$ cat config.mk
export PLATFORM = asap7
export DESIGN_NAME = time_keeper
export DESIGN_NICKNAME = d
export VERILOG_FILES = /design/src/rtl/time_keeper.sv
export SDC_FILE = /design/constraint.sdc
export NUM_CORES = 1
export LEC_CHECK = 0
export ABC_CLOCK_PERIOD_IN_PS = 1360
export BUFFER_PORTS_ARGS = -buffer_cell BUFx2_ASAP7_75t_R
export CAP_MARGIN = 20
export CORE_MARGIN = 3
export CORE_UTILIZATION = 68
export CORNER = TC
export CTS_CLUSTER_SIZE = 12
export DETAILED_ROUTE_END_ITERATION = 8
export GPL_TIMING_DRIVEN = 0
export HOLD_SLACK_MARGIN = 5.0
export PLACE_DENSITY_LB_ADDON = 0.08
export SLEW_MARGIN = 20
export SYNTH_ARGS = -nofsm -noshare
export SYNTH_HDL_FRONTEND = slang
export SYNTH_SLANG_ARGS = --single-unit
$ cat constraint.sdc
# times in ps, capacitances in fF
create_clock -name clk -period 1360 [get_ports clk]
set_input_delay 0 -clock clk [delete_from_list [all_inputs] [get_ports clk]]
set_output_delay 0 -clock clk [all_outputs]
set_load 1 [all_outputs]
$ cat src/rtl/time_keeper.sv
// time_keeper: divides the board clock into a one-second strobe and keeps the
// time of day both as seconds-since-midnight and as hour/minute/second fields.
// The two representations are updated together on every edge so they can
// never disagree, even for one cycle.
module time_keeper #(
    parameter int CLK_HZ  = 100000000,
    parameter int DAY_SEC = 86400
) (
    input  logic        clk,
    input  logic        rst_n,
    input  logic        run,
    input  logic        load,
    input  logic [16:0] load_sec,
    input  logic        inc_hour,
    input  logic        inc_min,
    output logic        sec_tick,
    output logic [16:0] cur_sec,
    output logic [4:0]  hour,
    output logic [5:0]  minute,
    output logic [5:0]  second
);

    localparam int            PW     = (CLK_HZ > 1) ? $clog2(CLK_HZ) : 1;
    localparam logic [PW-1:0] P_TC   = PW'(CLK_HZ - 1);
    localparam logic [16:0]   DAY_N  = 17'(DAY_SEC);
    localparam logic [16:0]   DAY_M1 = 17'(DAY_SEC - 1);

    logic [PW-1:0] r_presc;
    logic          r_tick;
    logic [16:0]   r_cur;
    logic [4:0]    r_hour;
    logic [5:0]    r_min;
    logic [5:0]    r_sec;

    logic          w_term;
    logic [16:0]   w_ld;

    // Terminal-count detect and range reduction of the load value
    // (one subtraction is enough for any 17-bit input).
    always_comb begin
        w_term = run && (r_presc == P_TC);
        w_ld   = (load_sec >= DAY_N) ? load_sec - DAY_N : load_sec;
    end

    // Prescaler, tick strobe and time-of-day registers; priority is
    // load > inc_hour > inc_min > tick advance.
    always_ff @(posedge clk) begin
        if (!rst_n) begin
            r_presc <= '0;
            r_tick  <= 1'b0;
            r_cur   <= '0;
            r_hour  <= '0;
            r_min   <= '0;
            r_sec   <= '0;
        end else begin
            // A tick that coincides with an adjust still strobes and restarts
            // the prescaler; only its advance of the time is dropped.
            r_tick <= w_term;
            if (load || w_term)
                r_presc <= '0;
            else if (run)
                r_presc <= r_presc + 1'b1;

            if (load) begin
                r_cur  <= w_ld;
                r_hour <= 5'(w_ld / 17'd3600);
                r_min  <= 6'((w_ld % 17'd3600) / 17'd60);
                r_sec  <= 6'(w_ld % 17'd60);
            end else if (inc_hour) begin
                if (r_hour == 5'd23) begin
                    r_hour <= '0;
                    r_cur  <= r_cur - 17'd82800;
                end else begin
                    r_hour <= r_hour + 5'd1;
                    r_cur  <= r_cur + 17'd3600;
                end
            end else if (inc_min) begin
                if (r_min == 6'd59) begin
                    r_min <= '0;
                    r_cur <= r_cur - 17'd3540;
                end else begin
                    r_min <= r_min + 6'd1;
                    r_cur <= r_cur + 17'd60;
                end
            end else if (w_term) begin
                r_cur <= (r_cur == DAY_M1) ? '0 : r_cur + 17'd1;
                if (r_sec == 6'd59) begin
                    r_sec <= '0;
                    if (r_min == 6'd59) begin
                        r_min  <= '0;
                        r_hour <= (r_hour == 5'd23) ? '0 : r_hour + 5'd1;
                    end else begin
                        r_min <= r_min + 6'd1;
                    end
                end else begin
                    r_sec <= r_sec + 6'd1;
                end
            end
        end
    end

    assign sec_tick = r_tick;
    assign cur_sec  = r_cur;
    assign hour     = r_hour;
    assign minute   = r_min;
    assign second   = r_sec;

endmodule

* Word level (Yosys, flattened, before mapping) *
Cells that the tools add are included.
Widths: inputs -> output; s select.

word-level totals
  register bits = 62
  output and inout bits = 35

operators by class
  add/sub/neg operators = 10
  div/mod/pow operators = 4
  order comparisons = 1
  equal/unequal tests = 8
  multiplexer cells = 26
  bitwise logic cells = 1
  reductions and logical operators = 13

operators with widths
  cell                    number
  $mux 17                 8
  $mux 6                  11
  $mux 5                  7
  $sub 17x17->17 const B  2
  $add 27x1->27 const B   1
  $eq 27x27->1 const B    1
  $add 17x1->17 const B   1
  $add 17x12->17 const B  1
  $add 17x6->17 const B   1
  $div 17x12->17 const B  1
  $div 17x6->17 const B   1
  $eq 17x17->1 const B    1
  $ge 17x17->1 const B    1
  $mod 17x12->17 const B  1
  $mod 17x6->17 const B   1
  $sub 17x12->17 const B  1
  $reduce_bool 3->1       5
  $add 6x1->6 const B     2
  $eq 6x6->1 const B      2
  $reduce_and 3->1        2
  $add 5x1->5 const B     1
  $eq 5x5->1 const B      1
  $ne 2x2->1 const B      2
  $reduce_and 4->1        1
  7 further kinds         7

* Depth between registers and ports, before layout *
Gate-level depths: netlist of run 1.

  depth after elaboration = 8
  mapped depth = 31
  depth with buffers taken out = 25

* Worst setup path after synthesis of run 1 *
Ideal clock, no wire load.

  kind = input-to-reg
  start = in load_sec[15]
  end = reg r_min[0], in the netlist minute[0]
  arrival = 930.3 ps
  data required time = 1342.2 ps
  path slack = 411.9 ps
  stages on the path = 28
  path buffers = 3
  cells stage by stage = BUFx6f > OR4x1 > OA221x2 > OR2x2 > BUFx6f > AO221x1 > AO32x1 > BUFx6f > OR4x1 > AO32x1 > AO32x2 > OA211x2 > XNOR2x1 > AND5x1 > OR4x2 > NAND3x2 > AO32x1 > XNOR2x2 > OA211x2 > AO21x1 > AO31x2 > OA211x2 > AOI21x1 > NOR3x1 > OR4x1 > AOI21x1 > OA21x2 > OA21x2

on the way
  longest elaborated chain between the ends = 5
  elaborated cells between the ends (all ways) = 6
  those cells by class = add/sub: 1; div: 2; order compare: 1; mux: 2

ends and longest elaborated chain
  element                                         RTL line  RTL
  start, declared                                 13        input logic [16:0] load_sec,
  $sub 17x17->17 or $ge 17x17->1 (tied branches)  42        w_ld = (load_sec >= DAY_N) ? load_sec - DAY_N : load_sec;
  $mux 17 *                                       42
  $mod 17x12->17 *                                67        r_min <= 6'((w_ld % 17'd3600) / 17'd60);
  $div 17x6->17 *                                 67
  $mux 6 *                                        64        if (load) begin
  end signal, assigned                            67
  end signal, assigned                            82        r_min <= r_min + 6'd1;
  end signal, assigned                            93        r_min <= r_min + 6'd1;
  end, declared                                   32        logic [5:0] r_min;

Every way passes the cells marked *; elsewhere a longest branch is shown, timed or not.
A chain may end at the register's enable or synchronous reset.

* Worst setup path in the final report of run 1 *
  start = in load_sec[10]
  end = reg r_min[0], in the netlist minute[0]

Same word-level chain as after synthesis.

==> summary.txt, run 1 <==
Status
  • Status: finished clean

Synth
  • Synthesis Warnings: 1
  • Seq cells post-synth: 62
  • Async SR Flop Fraction: 0%
  • Syn_nets: around 1100
  • Mapped Area: around 120 µm²
  • Yosys cell types: 44
  • Synthesized area per cell: between 0.1 and 0.15 µm²
  • Main flop type after synthesis: DFFHQNx1
  • Synthesized instance count: between 1000 and 1500
  • Sequential cell area fraction in the yosys report: between 10% and 20%

Layout
  • Filler Cell Count: between 900 and 1000
  • Share of cells above drive strength 1: around 38%
  • Post-layout nets: about 1200
  • Final Util: roughly 76%
  • Post-route cell area: approximately 130 µm²
  • # diodes: 0
  • Sequential standard cell area: around 18 µm²
  • Synth-to-Final Area Change: 7.69%
  • Multi-input logic area: roughly 97 µm²

STA
  • Final setup fails: 0
  • Setup TNS Final: 0 ps
  • Final Worst Setup Slack: around 400 ps
  • RSZ-0062 raised after global routing: no
  • Worst slew pin tran: approximately 90 ps
  • Hold Violations, Final: 0
  • Fin crit share: 70.3%
  • Max Clock Freq: between 1000 and 1500 MHz
  • Slew Limit Headroom: a little under three quarters
  • Fin. max-slew vios: 0
  • Tmin final: about 960 ps
  • Clk_skew: around 5 ps
  • WHS: ~8.6 ps

Placed design
  • Placed instance area: ~130 µm²
  • Number of port buffers: 49
  • Pre-CTS WS: between 300 and 400 ps
  • DPL Wire Length: 2.20 mm
  • Final GP Congestion: 0.620

Worst setup path
  • Max incr delay on CP: between 50 and 60 ps
  • Crit path DAT: about 1000 ps
  • Crit Path Max Fanout: 10
  • Reg2reg end: cur_sec[15]
  • Worst path required time: between 1000 and 1500 ps
  • Buf/Inv on CP: 3
  • R2r startpoint: minute[0]
  • Crit. Startpoint: load_sec[10]
  • Reg2reg setup slack: just under 700 ps
  • Crit-path leading delay family: compound AO/OA/AOI/OAI gates
  • End point of the critical path: minute[0]
  • CP endpoint kind: flop
  • Worst path slowest cell: OR4x2
  • Worst-case reg-to-reg path depth: 19
  • CP startpoint kind: input pin
  • WS Path Type: input pin to flop
  • CP Depth: 28

Detailed routing
  • Initial DRT Pass Iterations: 4
  • DR vias/cell: between 8 and 9
  • Post-route ant nets: 0
  • WL final: around 2.7 mm
  • Drc violations: 0
  • Starting DRT DRC Count: about 280
  • WL per Instance: between 2 and 2.5 µm
  • Via count: ~11000

Worst hold path
  • Worst Hold Class: input pin to flop

Clocking
  • Clock Tree Root: BUFx4
  • H-tree level count: 3
  • Clock latency reported for the late side of the worst-skew pair: around 64 ps
  • Total clock sinks: a little over 60
  • Clock buffer depth: 2
  • CTS tree: done
  • Post-cts sizing count: 0
  • Clock transition at path regs: 21 ps
  • CTS buffer count: 9

Global routing
  • Gr ovfl total: 0
  • Vias in the first global route: 9176
  • GRT Resource Usage Total: 8.35%
  • Largest net degree at the start of global routing: 12
  • First-pass GRT wire length: ~4.4 mm

Floorplanning
  • Starting Density: a little under three quarters
  • Die area: approximately 380 µm²
  • Die height: around 19 µm
  • Horiz. Die Dim: 19.5 µm
  • Row Count: 48
  • # IOs: 58
  • Core area: roughly 170 µm²

Power and ir drop
  • VDD IR-drop max: 1.43 mV
  • Leakage: 107 nW
  • Pwr dens: between 3000 and 4000 nW/µm²

Run
  • Max Cap Viol: 0
synthesized netlist by cell type, drive strengths merged (20+ instances only):
cell / number / area [µm²]
OA211: 45 / 5.25
NOR2: 49 / 4.29
NAND2: 66 / 5.77
AO21: 87 / 7.61
AO32: 20 / 2.35
DFFHQN: 62 / 18.1
AND3: 64 / 5.60
OR3: 69 / 6.05
BUF: 54 / 4.23
AND2: 73 / 6.39
AO221: 22 / 3.21
OR4: 38 / 3.91
INV: 78 / 3.41
XNOR2: 44 / 7.09
AND4: 22 / 2.25
OR2: 36 / 3.15
AOI21: 25 / 2.92
OA21: 50 / 5.10
OAI21: 38 / 4.43
power by group:
part           switching [mW]  leakage [nW]  internal (mW)
logic                   0.162          90.4          0.143
registers             0.00521          13.8         0.0603
clock network          0.0212          2.75         0.0270
logic make-up after synthesis:
kind of cell               share of synthesized area (%)
xor gates and xnor gates                            7.83
and+or+nand+nor                                     34.0
DFF                                                 14.7
AOI/OAI and AO/OA                                   35.3
buffers and inverters                               6.20
adders and majority gates                           1.98
sequential cells by signal, indices dropped and copies added, names as in the netlist:
name and cells:
r_presc 27, cur_sec 17, minute 6, second 6, hour 5, sec_tick 1
placed cells by master (no fill, tap or decap), drive strengths merged, types with 25 or more instances in the layout:
master  Yosys  layout
AND2       73      73
AND3       64      64
AO21       87      87
AOI21      25      25
BUF        54     130
DFFHQN     62      62
INV        78      81
NAND2      66      66
NOR2       49      49
OA21       50      50
OA211      45      45
OAI21      38      38
OR2        36      36
OR3        69      69
OR4        38      38
XNOR2      44      44
through the flow:
stage / total power, mW / cells
after floorplan: 0.340 / 1073
after global placement: 0.368 / 1218
after detailed placement: 0.371 / 1218
after CTS: 0.418 / 1248
after global routing: 0.434 / 1248
final: 0.419 / 1248
timing repair:
action / 4_1_cts / 5_1_grt
setup buffers: 0 / 0
endpoints found under the hold margin: 30 / 0
hold buffers: 14 / 0
area by class of cell:
cell class	instances	area share [%]
inverters	78	2.57
clock buffers	13	1.38
clock inverters	3	0.187
well taps	96	2.11
repair buffers	63	3.46
plain buffers	54	3.19
flip-flops and latches	62	13.6
multi-input cells	879	73.5
worst reg2reg max path: cells and delay by family (launching register included):
kind            cells  stage delay [ps]
xor+xnor            2               69
buf+inv             3               95
compound gates      4              111
fa+ha+maj           5              186
flops               1               68
simple gates        5              131
layer usage:
layer	global-route usage, %	routed length, µm
M3	16.5	1320
M6	0	0
M2	20.5	1040
M4	1.42	317
M7	0	0
M5	1.75	58
worst min path at each step:
stage                 from         end  cells past startpoint
2_1_floorplan        rst_n  r_presc[6]                      3
3_3_place_gp   load_sec[1]   second[1]                      3
3_5_place_dp   load_sec[1]   second[1]                      3
4_1_cts        load_sec[0]   second[0]                      5
5_1_grt        load_sec[0]   second[0]                      5
6_report       load_sec[0]   second[0]                      5
No activity file was read; power rests on OpenSTA's default activity.
==> inputs of run 2 (changes only) <==
--- a/config.mk
+++ b/config.mk
@@ -5,11 +5,11 @@
 export SDC_FILE = /design/constraint.sdc
 export NUM_CORES = 1
 export LEC_CHECK = 0
-export ABC_CLOCK_PERIOD_IN_PS = 1360
+export ABC_CLOCK_PERIOD_IN_PS = 880
 export BUFFER_PORTS_ARGS = -buffer_cell BUFx2_ASAP7_75t_R
 export CAP_MARGIN = 20
 export CORE_MARGIN = 3
-export CORE_UTILIZATION = 68
+export CORE_UTILIZATION = 63
 export CORNER = TC
 export CTS_CLUSTER_SIZE = 12
 export DETAILED_ROUTE_END_ITERATION = 8
==> constraint.sdc (replaced) <==
# times in ps, capacitances in fF
create_clock -name clk -period 880 [get_ports clk]
set_input_delay 0 -clock clk [delete_from_list [all_inputs] [get_ports clk]]
set_output_delay 0 -clock clk [all_outputs]
set_load 1 [all_outputs]
==> run 2 against run 1 <==
  * Core utilization decreased by 3.7 points
  * Die area increased by 5.5%
  * Largest cell class unchanged
  * Count of clock-buffer cells in the layout decreased by 1
  * Clock skew increased by 0.11 ps
  * Via count increased by 1.4%
  * Setup slack got worse by 390 ps
  * Critical path depth increased by 2
  * Power increased by 62%
  * Global-route usage decreased by 0.19 points
  * Clock power increased by 50%
  * Non-clock buffer count increased by 34
  * Hold slack got worse by 2.0 ps
==> summary.txt, run 2 (synthesis results as in run 1) <==
STA
  • WHS: 6.63 ps (-1.97 ps)
  • Worst slew pin tran: 87.8 ps (-1.78 ps)
  • Fin crit share: 98.1%
  • Tmin final: roughly 860 ps
  • Hold Violations, Final: 0 (unchanged)
  • Final Worst Setup Slack: 16.5 ps (-388 ps)
  • Fin. max-slew vios: 0 (unchanged)
  • Max Clock Freq: roughly 1200 MHz
  • Clk_skew: 5.02 ps (+0.112 ps)
  • Slew Limit Headroom: 72.6% (+0.56 points)
  • Final setup fails: 0 (unchanged)

Floorplanning
  • Core area: 188 µm² (+8.4%)
  • Horiz. Die Dim: 20.0 µm (+2.7%)
  • # IOs: 58 (unchanged)
  • Die area: 399 µm² (+5.5%)
  • Starting Density: 65.5% (-5.5 points)
  • Die height: 20.0 µm (+2.7%)
  • Row Count: 50 (+4.2%)

Layout
  • Most frequent cells in the layout: BUFx2 (101), AO21x1 (82), INVx1 (77), AND2x2 (71), OR3x1 (67)
  • Share of cells above drive strength 1: 40.6% (+3.0 points)
  • Post-layout nets: 1214 (+2.9%)
  • Max reg flops: 27 (unchanged)
  • Commonest non-fill, non-tap cell in the layout: BUFx2
  • # diodes: 0 (unchanged)
  • Largest Register: r_presc
  • Post-route cell area: 137 µm² (+3.1%)
  • Synth-to-Final Area Change: 11.0%

Worst hold path
  • Hold path start: rst_n
  • Worst Hold Class: input pin to flop

Worst setup path
  • Buf/Inv on CP: 6 (+3)
  • Crit. Startpoint: load_sec[12]
  • Crit-path leading delay family: compound AO/OA/AOI/OAI gates
  • Worst path required time: 932 ps (-478 ps)
  • WS Path Type: input pin to flop
  • CP startpoint kind: input pin
  • R2r startpoint: minute[0]
  • Most common cell on crit path: OA211x2
  • Crit Path Max Fanout: 10 (unchanged)
  • CP endpoint kind: flop
  • Crit path DAT: 915 ps (-90 ps)
  • Max incr delay on CP: 52 ps (-4 ps)
  • Worst path slowest cell: OR4x1

Detailed routing
  • DR vias/cell: 8.40 (-1.6%)
  • WL final: 2.86 mm (+4.8%)
  • Drc violations: 0 (unchanged)
  • Starting DRT DRC Count: 324 (+15%)
  • Initial DRT Pass Iterations: 4 (unchanged)
  • WL per Instance: 2.23 µm (+1.7%)
  • Via count: 10800 (+1.4%)
  • Post-route ant nets: 0 (unchanged)

Global routing
  • Largest net degree at the start of global routing: 13 (+1)
  • First-pass GRT wire length: 4.52 mm (+2.7%)
  • GRT Resource Usage Total: 8.16% (-0.19 points)
  • Gr ovfl total: 0 (unchanged)
  • Vias in the first global route: 9124 (-0.57%)

Placed design
  • DPL Wire Length: 2.22 mm (+1.1%)
  • Final GP Congestion: 0.617 (-0.48%)
  • Placed instance area: 130 µm² (+0.42%)
  • Number of port buffers: 49 (unchanged)
  • Pre-CTS WS: -118 ps (-466 ps)

Run
  • Max Cap Viol: 0 (unchanged)

Clocking
  • H-tree level count: 3 (unchanged)
  • CTS buffer count: 9 (unchanged)
  • CTS tree: done
  • Total clock sinks: 62 (unchanged)
  • Clock Tree Root: BUFx4
  • Clock latency reported for the late side of the worst-skew pair: 65 ps (+2 ps)
  • Clock buffer depth: 2 (unchanged)
  • Clock transition at path regs: 26 ps (+5 ps)

Power and ir drop
  • Pwr dens: 4980 nW/µm² (+57%)
  • Leakage: 113 nW (+5.5%)
  • VDD IR-drop max: 1.95 mV (+37%)

Status
  • Status: finished clean
## run 2: worst paths after layout
path,end,slack [ps],depth (start not counted)
setup reg to reg,cur_sec[15],210,19
hold / removal,r_presc[4],7,4
setup / recovery,second[3],17,30
hold reg to reg,r_presc[6],65,1
## run 2: tightest hold or removal path, cell delays in order
cell    delay (ps)
BUFx2           15
BUFx2           21
BUFx2           31
AND3x1          20
## run 2: cell type report
cell class | instances | area, µm²
multi-input combinational | 879 | 97.8
fill | 1126 | 51.3
sequential | 62 | 18.1
timing repair buffer | 101 | 8.05
buffer | 50 | 4.27
inverter | 78 | 3.43
tap | 100 | 2.92
clock buffer | 12 | 1.59
clock inverter | 4 | 0.612
## run 2: metal layers
layer	global-route usage, %	part of all wire, %	vias to the layer above	routed length [µm]
M1	-	-	4165	-
M2	20.9	39	5876	1120
M3	15.7	48	720	1360
M4	1.06	11	41	316
M5	1.57	2.0	0	58
M6	0	0	0	0
M7	0	0	-	0
## run 2: what timing repair did
item                                    in CTS  in global routing
hold buffers                                14                  0
pin swaps                                   26                 45
hold endpoints to repair                    31                  0
gates resized for setup                      5                 12
setup buffers                               19                 19
endpoints found under the setup margin       5                  6
## run 2: power by group
part           leakage (nW)  total (mW)  internal [mW]  switching, mW
clock                  2.56      0.0725         0.0365         0.0360
sequential             13.8       0.101         0.0931        0.00819
combinational          96.4       0.507          0.247          0.259
## run 2: through the flow
step                utilization (%)  TNS (ps)  cells  total power [mW]
floorplan                         -     -98.0   1073             0.527
global route                   72.7     -2.41   1286             0.706
CTS                            71.8         0   1270             0.663
detailed placement             69.2      -574   1222             0.575
finish                         72.7         0   1286             0.681
global placement               69.2      -564   1222             0.572
==> inputs of run 3 (changes only) <==
--- a/config.mk
+++ b/config.mk
@@ -5,11 +5,12 @@
 export SDC_FILE = /design/constraint.sdc
 export NUM_CORES = 1
 export LEC_CHECK = 0
-export ABC_CLOCK_PERIOD_IN_PS = 880
+export ABC_AREA = 1
+export ABC_CLOCK_PERIOD_IN_PS = 790
 export BUFFER_PORTS_ARGS = -buffer_cell BUFx2_ASAP7_75t_R
 export CAP_MARGIN = 20
 export CORE_MARGIN = 3
-export CORE_UTILIZATION = 63
+export CORE_UTILIZATION = 57
 export CORNER = TC
 export CTS_CLUSTER_SIZE = 12
 export DETAILED_ROUTE_END_ITERATION = 8
==> constraint.sdc (replaced) <==
# times in ps, capacitances in fF
create_clock -name clk -period 790 [get_ports clk]
set_input_delay 0 -clock clk [delete_from_list [all_inputs] [get_ports clk]]
set_output_delay 0 -clock clk [all_outputs]
set_load 1 [all_outputs]
==> run 3 against run 2 <==
  * The run now ends with setup timing unresolved
  * Clock power is 3.2% higher
  * Routed wire length is 6.8% lower
  * Core utilization is 1.2 points lower
  * Area after synthesis is 1.6% lower
  * First-iteration DRC count is 39% lower
  * Sequential power is 11% higher
  * Non-clock buffer count is 95 higher
==> summary.txt, run 3 <==
Detailed routing
  • Initial DRT Pass Iterations: 4 (unchanged)
  • Starting DRT DRC Count: 198 (-39%)
  • M3 WL: 1.43 mm (+4.7%)
  • WL final: 2.67 mm (-6.8%)
  • Via count: 9942 (-8.0%)
  • Wl on M2: 983 µm (-13%)
  • Drc violations: 0 (unchanged)
  • Post-route ant nets: 0 (unchanged)
  • WL per Instance: 1.81 µm (-19%)
  • Wire length on M4: 198 µm (-37%)
  • DR vias/cell: 6.76 (-20%)

Power and ir drop
  • VDD IR-drop max: 6.91 mV (+250%)
  • Psw: 613 µW (+100%)
  • Leakage: 123 nW (+9.4%)
  • Clock share of power: 6.2% (-4.5 points)
  • Pwr dens: 8100 nW/µm² (+63%)
  • Sw frac: 50.9% (+6.3 points)
  • Sequential Power Share: 9.3% (-5.6 points)
  • Tot Pwr: 1.20 mW (+77%)
  • Combinational share of power: 84.5% (+10 points)
  • Pint: 591 µW (+57%)

Floorplanning
  • Core area: 208 µm² (+11%)
  • Starting Density: 58.3% (-7.2 points)
  • Row Count: 53 (+6.0%)
  • Horiz. Die Dim: 20.6 µm (+3.0%)
  • Die height: 20.6 µm (+3.0%)
  • # IOs: 58 (unchanged)
  • Die area: 424 µm² (+6.1%)

Placed design
  • Number of port buffers: 52 (+6.1%)
  • Final GP Congestion: 0.589 (-4.5%)
  • Placed instance area: 128 µm² (-1.3%)
  • DPL Wire Length: 2.02 mm (-9.1%)

Layout
  • Filler Cell Count: 1175 (+4.4%)
  • Synth-to-Final Area Change: 22.6%
  • Commonest non-fill, non-tap cell in the layout: INVx1
  • Post-route cell area: 149 µm² (+8.7%)
  • Max reg flops: 27 (unchanged)
  • Most frequent cells in the layout: INVx1 (193), BUFx3 (149), NAND2x1 (127), OAI21x1 (90), NOR2x1 (89)
  • Post-layout nets: 1394 (+15%)
  • Largest Register: r_presc
  • # diodes: 0 (unchanged)
  • Share of cells above drive strength 1: 37.0% (-3.6 points)

Global routing
  • GRT M2 Usage: 15.9% (-5.0 points)
  • M3 Use GR: 16.7% (+0.98 points)
  • Global routing's busiest layer: M3
  • Largest net degree at the start of global routing: 11 (-2)
  • First-pass GRT wire length: 4.36 mm (-3.7%)
  • Vias in the first global route: 9432 (+3.4%)
  • GRT Resource Usage Total: 7.47% (-0.69 points)
  • M4 usage: 1.74% (+0.68 points)
  • Gr ovfl total: 0 (unchanged)

Clocking
  • CTS buffer count: 9 (unchanged)
  • Clock buffer depth: 2 (unchanged)
  • Total clock sinks: 62 (unchanged)
  • Clock Tree Root: BUFx4
  • CTS tree: done
  • Clock transition at path regs: 21 ps (-5 ps)
  • Clock latency reported for the late side of the worst-skew pair: 63 ps (-2 ps)
  • H-tree level count: 3 (unchanged)

Synth
  • Synth cell count leaders: INVx1 (204), NAND2x1 (149), NOR2x1 (97)
  • Main flop type after synthesis: DFFHQNx1
  • Synth area leader: DFFHQNx1
  • Most frequent cell after synthesis: INVx1
  • Sequential cell area fraction in the yosys report: 14.9% (+0.24 points)
  • Seq cells post-synth: 62 (unchanged)
  • Synthesis Warnings: 1 (unchanged)
  • Syn_nets: 1162 (+5.1%)
  • Synthesized area per cell: 0.107 µm² (-6.5%)
  • Top cell type's share of synthesized area: 14.9% (+0.24 points)
  • Async SR Flop Fraction: 0% (unchanged)
  • Synthesized instance count: 1129 (+5.2%)
  • Mapped Area: 121 µm² (-1.6%)
  • Synth area leaders: DFFHQNx1 (15%), NAND2x1 (11%), OAI21x1 (8.7%)
  • Yosys cell types: 42 (-4.5%)

STA
  • Worst slew pin tran: 98.0 ps (+10.2 ps)
  • Max Clock Freq: around 1100 MHz
  • Hold Violations, Final: 0 (unchanged)
  • RSZ-0062 raised after global routing: yes
  • Clk_skew: 4.06 ps (-0.956 ps)
  • Final Worst Setup Slack: -135 ps (-152 ps)
  • Fin. max-slew vios: 0 (unchanged)
  • Slew Limit Headroom: 69.4% (-3.2 points)
  • Fin crit share: 117%
  • Tmin final: between 900 and 1000 ps
  • Final setup fails: 9 (+9)

Worst setup path
  • Crit Path Max Fanout: 5 (-5)
  • CP startpoint kind: input pin
  • CP endpoint kind: flop
  • Worst path slowest cell: XOR2x2
  • Worst-case reg-to-reg path depth: 18 (-1)
  • Worst path required time: 839 ps (-93 ps)
  • Reg2reg setup slack: 92 ps (-118 ps)
  • R2r startpoint: minute[0]
  • Max incr delay on CP: 44 ps (-7 ps)
  • WS Path Type: input pin to flop
  • Crit path DAT: 974 ps (+59 ps)
  • Reg2reg end: cur_sec[15]
  • Most common cell on crit path: AOI21x1

Worst hold path
  • Hold path start: run
  • WHS Endpoint: r_presc[10]
  • Worst Hold Class: input pin to flop
  • WHS Path Cells: 5 (+1)

Status
  • Status: finished with violations
  • Failing checks: setup timing

Run
  • Max Cap Viol: 0 (unchanged)
run 3: changes by cell type in the layout (fill, tap and decap cells not counted), moves of 32 or more:
cell / previous run / this run
XOR2x2: 16 / 56
NOR2x1: 49 / 89
OR2x2: 36 / 4
INVx1: 77 / 193
XNOR2x2: 42 / 9
OAI21x1: 38 / 90
AOI21x1: 25 / 75
OR4x1: 36 / 2
BUFx3: 41 / 149
NAND2x1: 65 / 127
OR3x1: 67 / 12
run 3: final cells by class:
class / instances / area [µm²] / area share, %
tap: 106 / 3.09 / 2.08
multi-input combinational: 833 / 94.0 / 63.2
clock inverter: 2 / 0.146 / 0.0981
clock buffer: 13 / 1.66 / 1.12
sequential: 62 / 18.1 / 12.2
inverter: 209 / 9.43 / 6.35
buffer: 25 / 2.22 / 1.49
timing repair buffer: 221 / 20.0 / 13.5
run 3: what timing repair did:
item / 4_1_cts / 5_1_grt
gates cloned: 2 / 0
hold endpoints to repair: 20 / 0
endpoints found under the setup margin: 10 / 9
gates resized for setup: 63 / 12
setup buffers: 134 / 23
pin swaps: 156 / 76
hold buffers: 10 / 0
run 3: cell families after synthesis:
| logic type | after synthesis | share of synthesized area, % |
|---|---|---|
| AO/OA/AOI/OAI | 337 | 31.1 |
| adder cells (fa/ha/maj) | 10 | 1.68 |
| buffers and inverters | 234 | 9.30 |
| AND/OR/NAND/NOR | 419 | 34.1 |
| XOR/XNOR | 67 | 8.89 |
| flip-flops | 62 | 14.9 |
run 3: worst max-delay path by stage:
stage | startpoint | slack, ps | endpoint
final | load_sec[8] | -135 | minute[0]
after global routing | load_sec[9] | -175 | minute[0]
after CTS | load_sec[10] | -133 | minute[0]
after detailed placement | load_sec[7] | -362 | minute[0]
after global placement | load_sec[7] | -358 | minute[0]
after floorplan | load_sec[8] | -237 | minute[0]
run 3: metrics by stage:
stage               setup slack [ps]  setup TNS (ps)  utilization, %  hold WS (ps)  instances
floorplan                       -237           -1773               -          21.5       1129
global placement                -358           -2819            61.8          43.0       1287
detailed placement              -362           -2874            61.8          43.3       1287
CTS                             -133            -924            70.3          5.20       1448
global route                    -175           -1338            71.5          5.25       1471
finish                          -135            -984            71.5          5.89       1471
run 3: power groups by stage:
stage | sequential (mW) | clock (mW) | combinational, mW
after floorplan | 0.115 | 0 | 0.729
after global placement | 0.116 | 0 | 0.793
after detailed placement | 0.116 | 0 | 0.798
after CTS | 0.112 | 0.0755 | 0.977
after global routing | 0.112 | 0.0785 | 1.06
final | 0.112 | 0.0748 | 1.02
run 3: critical path, delay by kind of cell:
kind / cells / cell delay, ps
and+or+nand+nor: 17 / 293
buffers and inverters: 10 / 216
AOI/OAI and AO/OA: 14 / 242
xor gates and xnor gates: 6 / 213
run 3: layer usage:
metal  share of wire, %  vias up
M1                    -     4128
M4                  7.4       50
M3                   53      367
M2                   37     5395
M7                    0        -
M5                  2.2        2
M6                    0        0
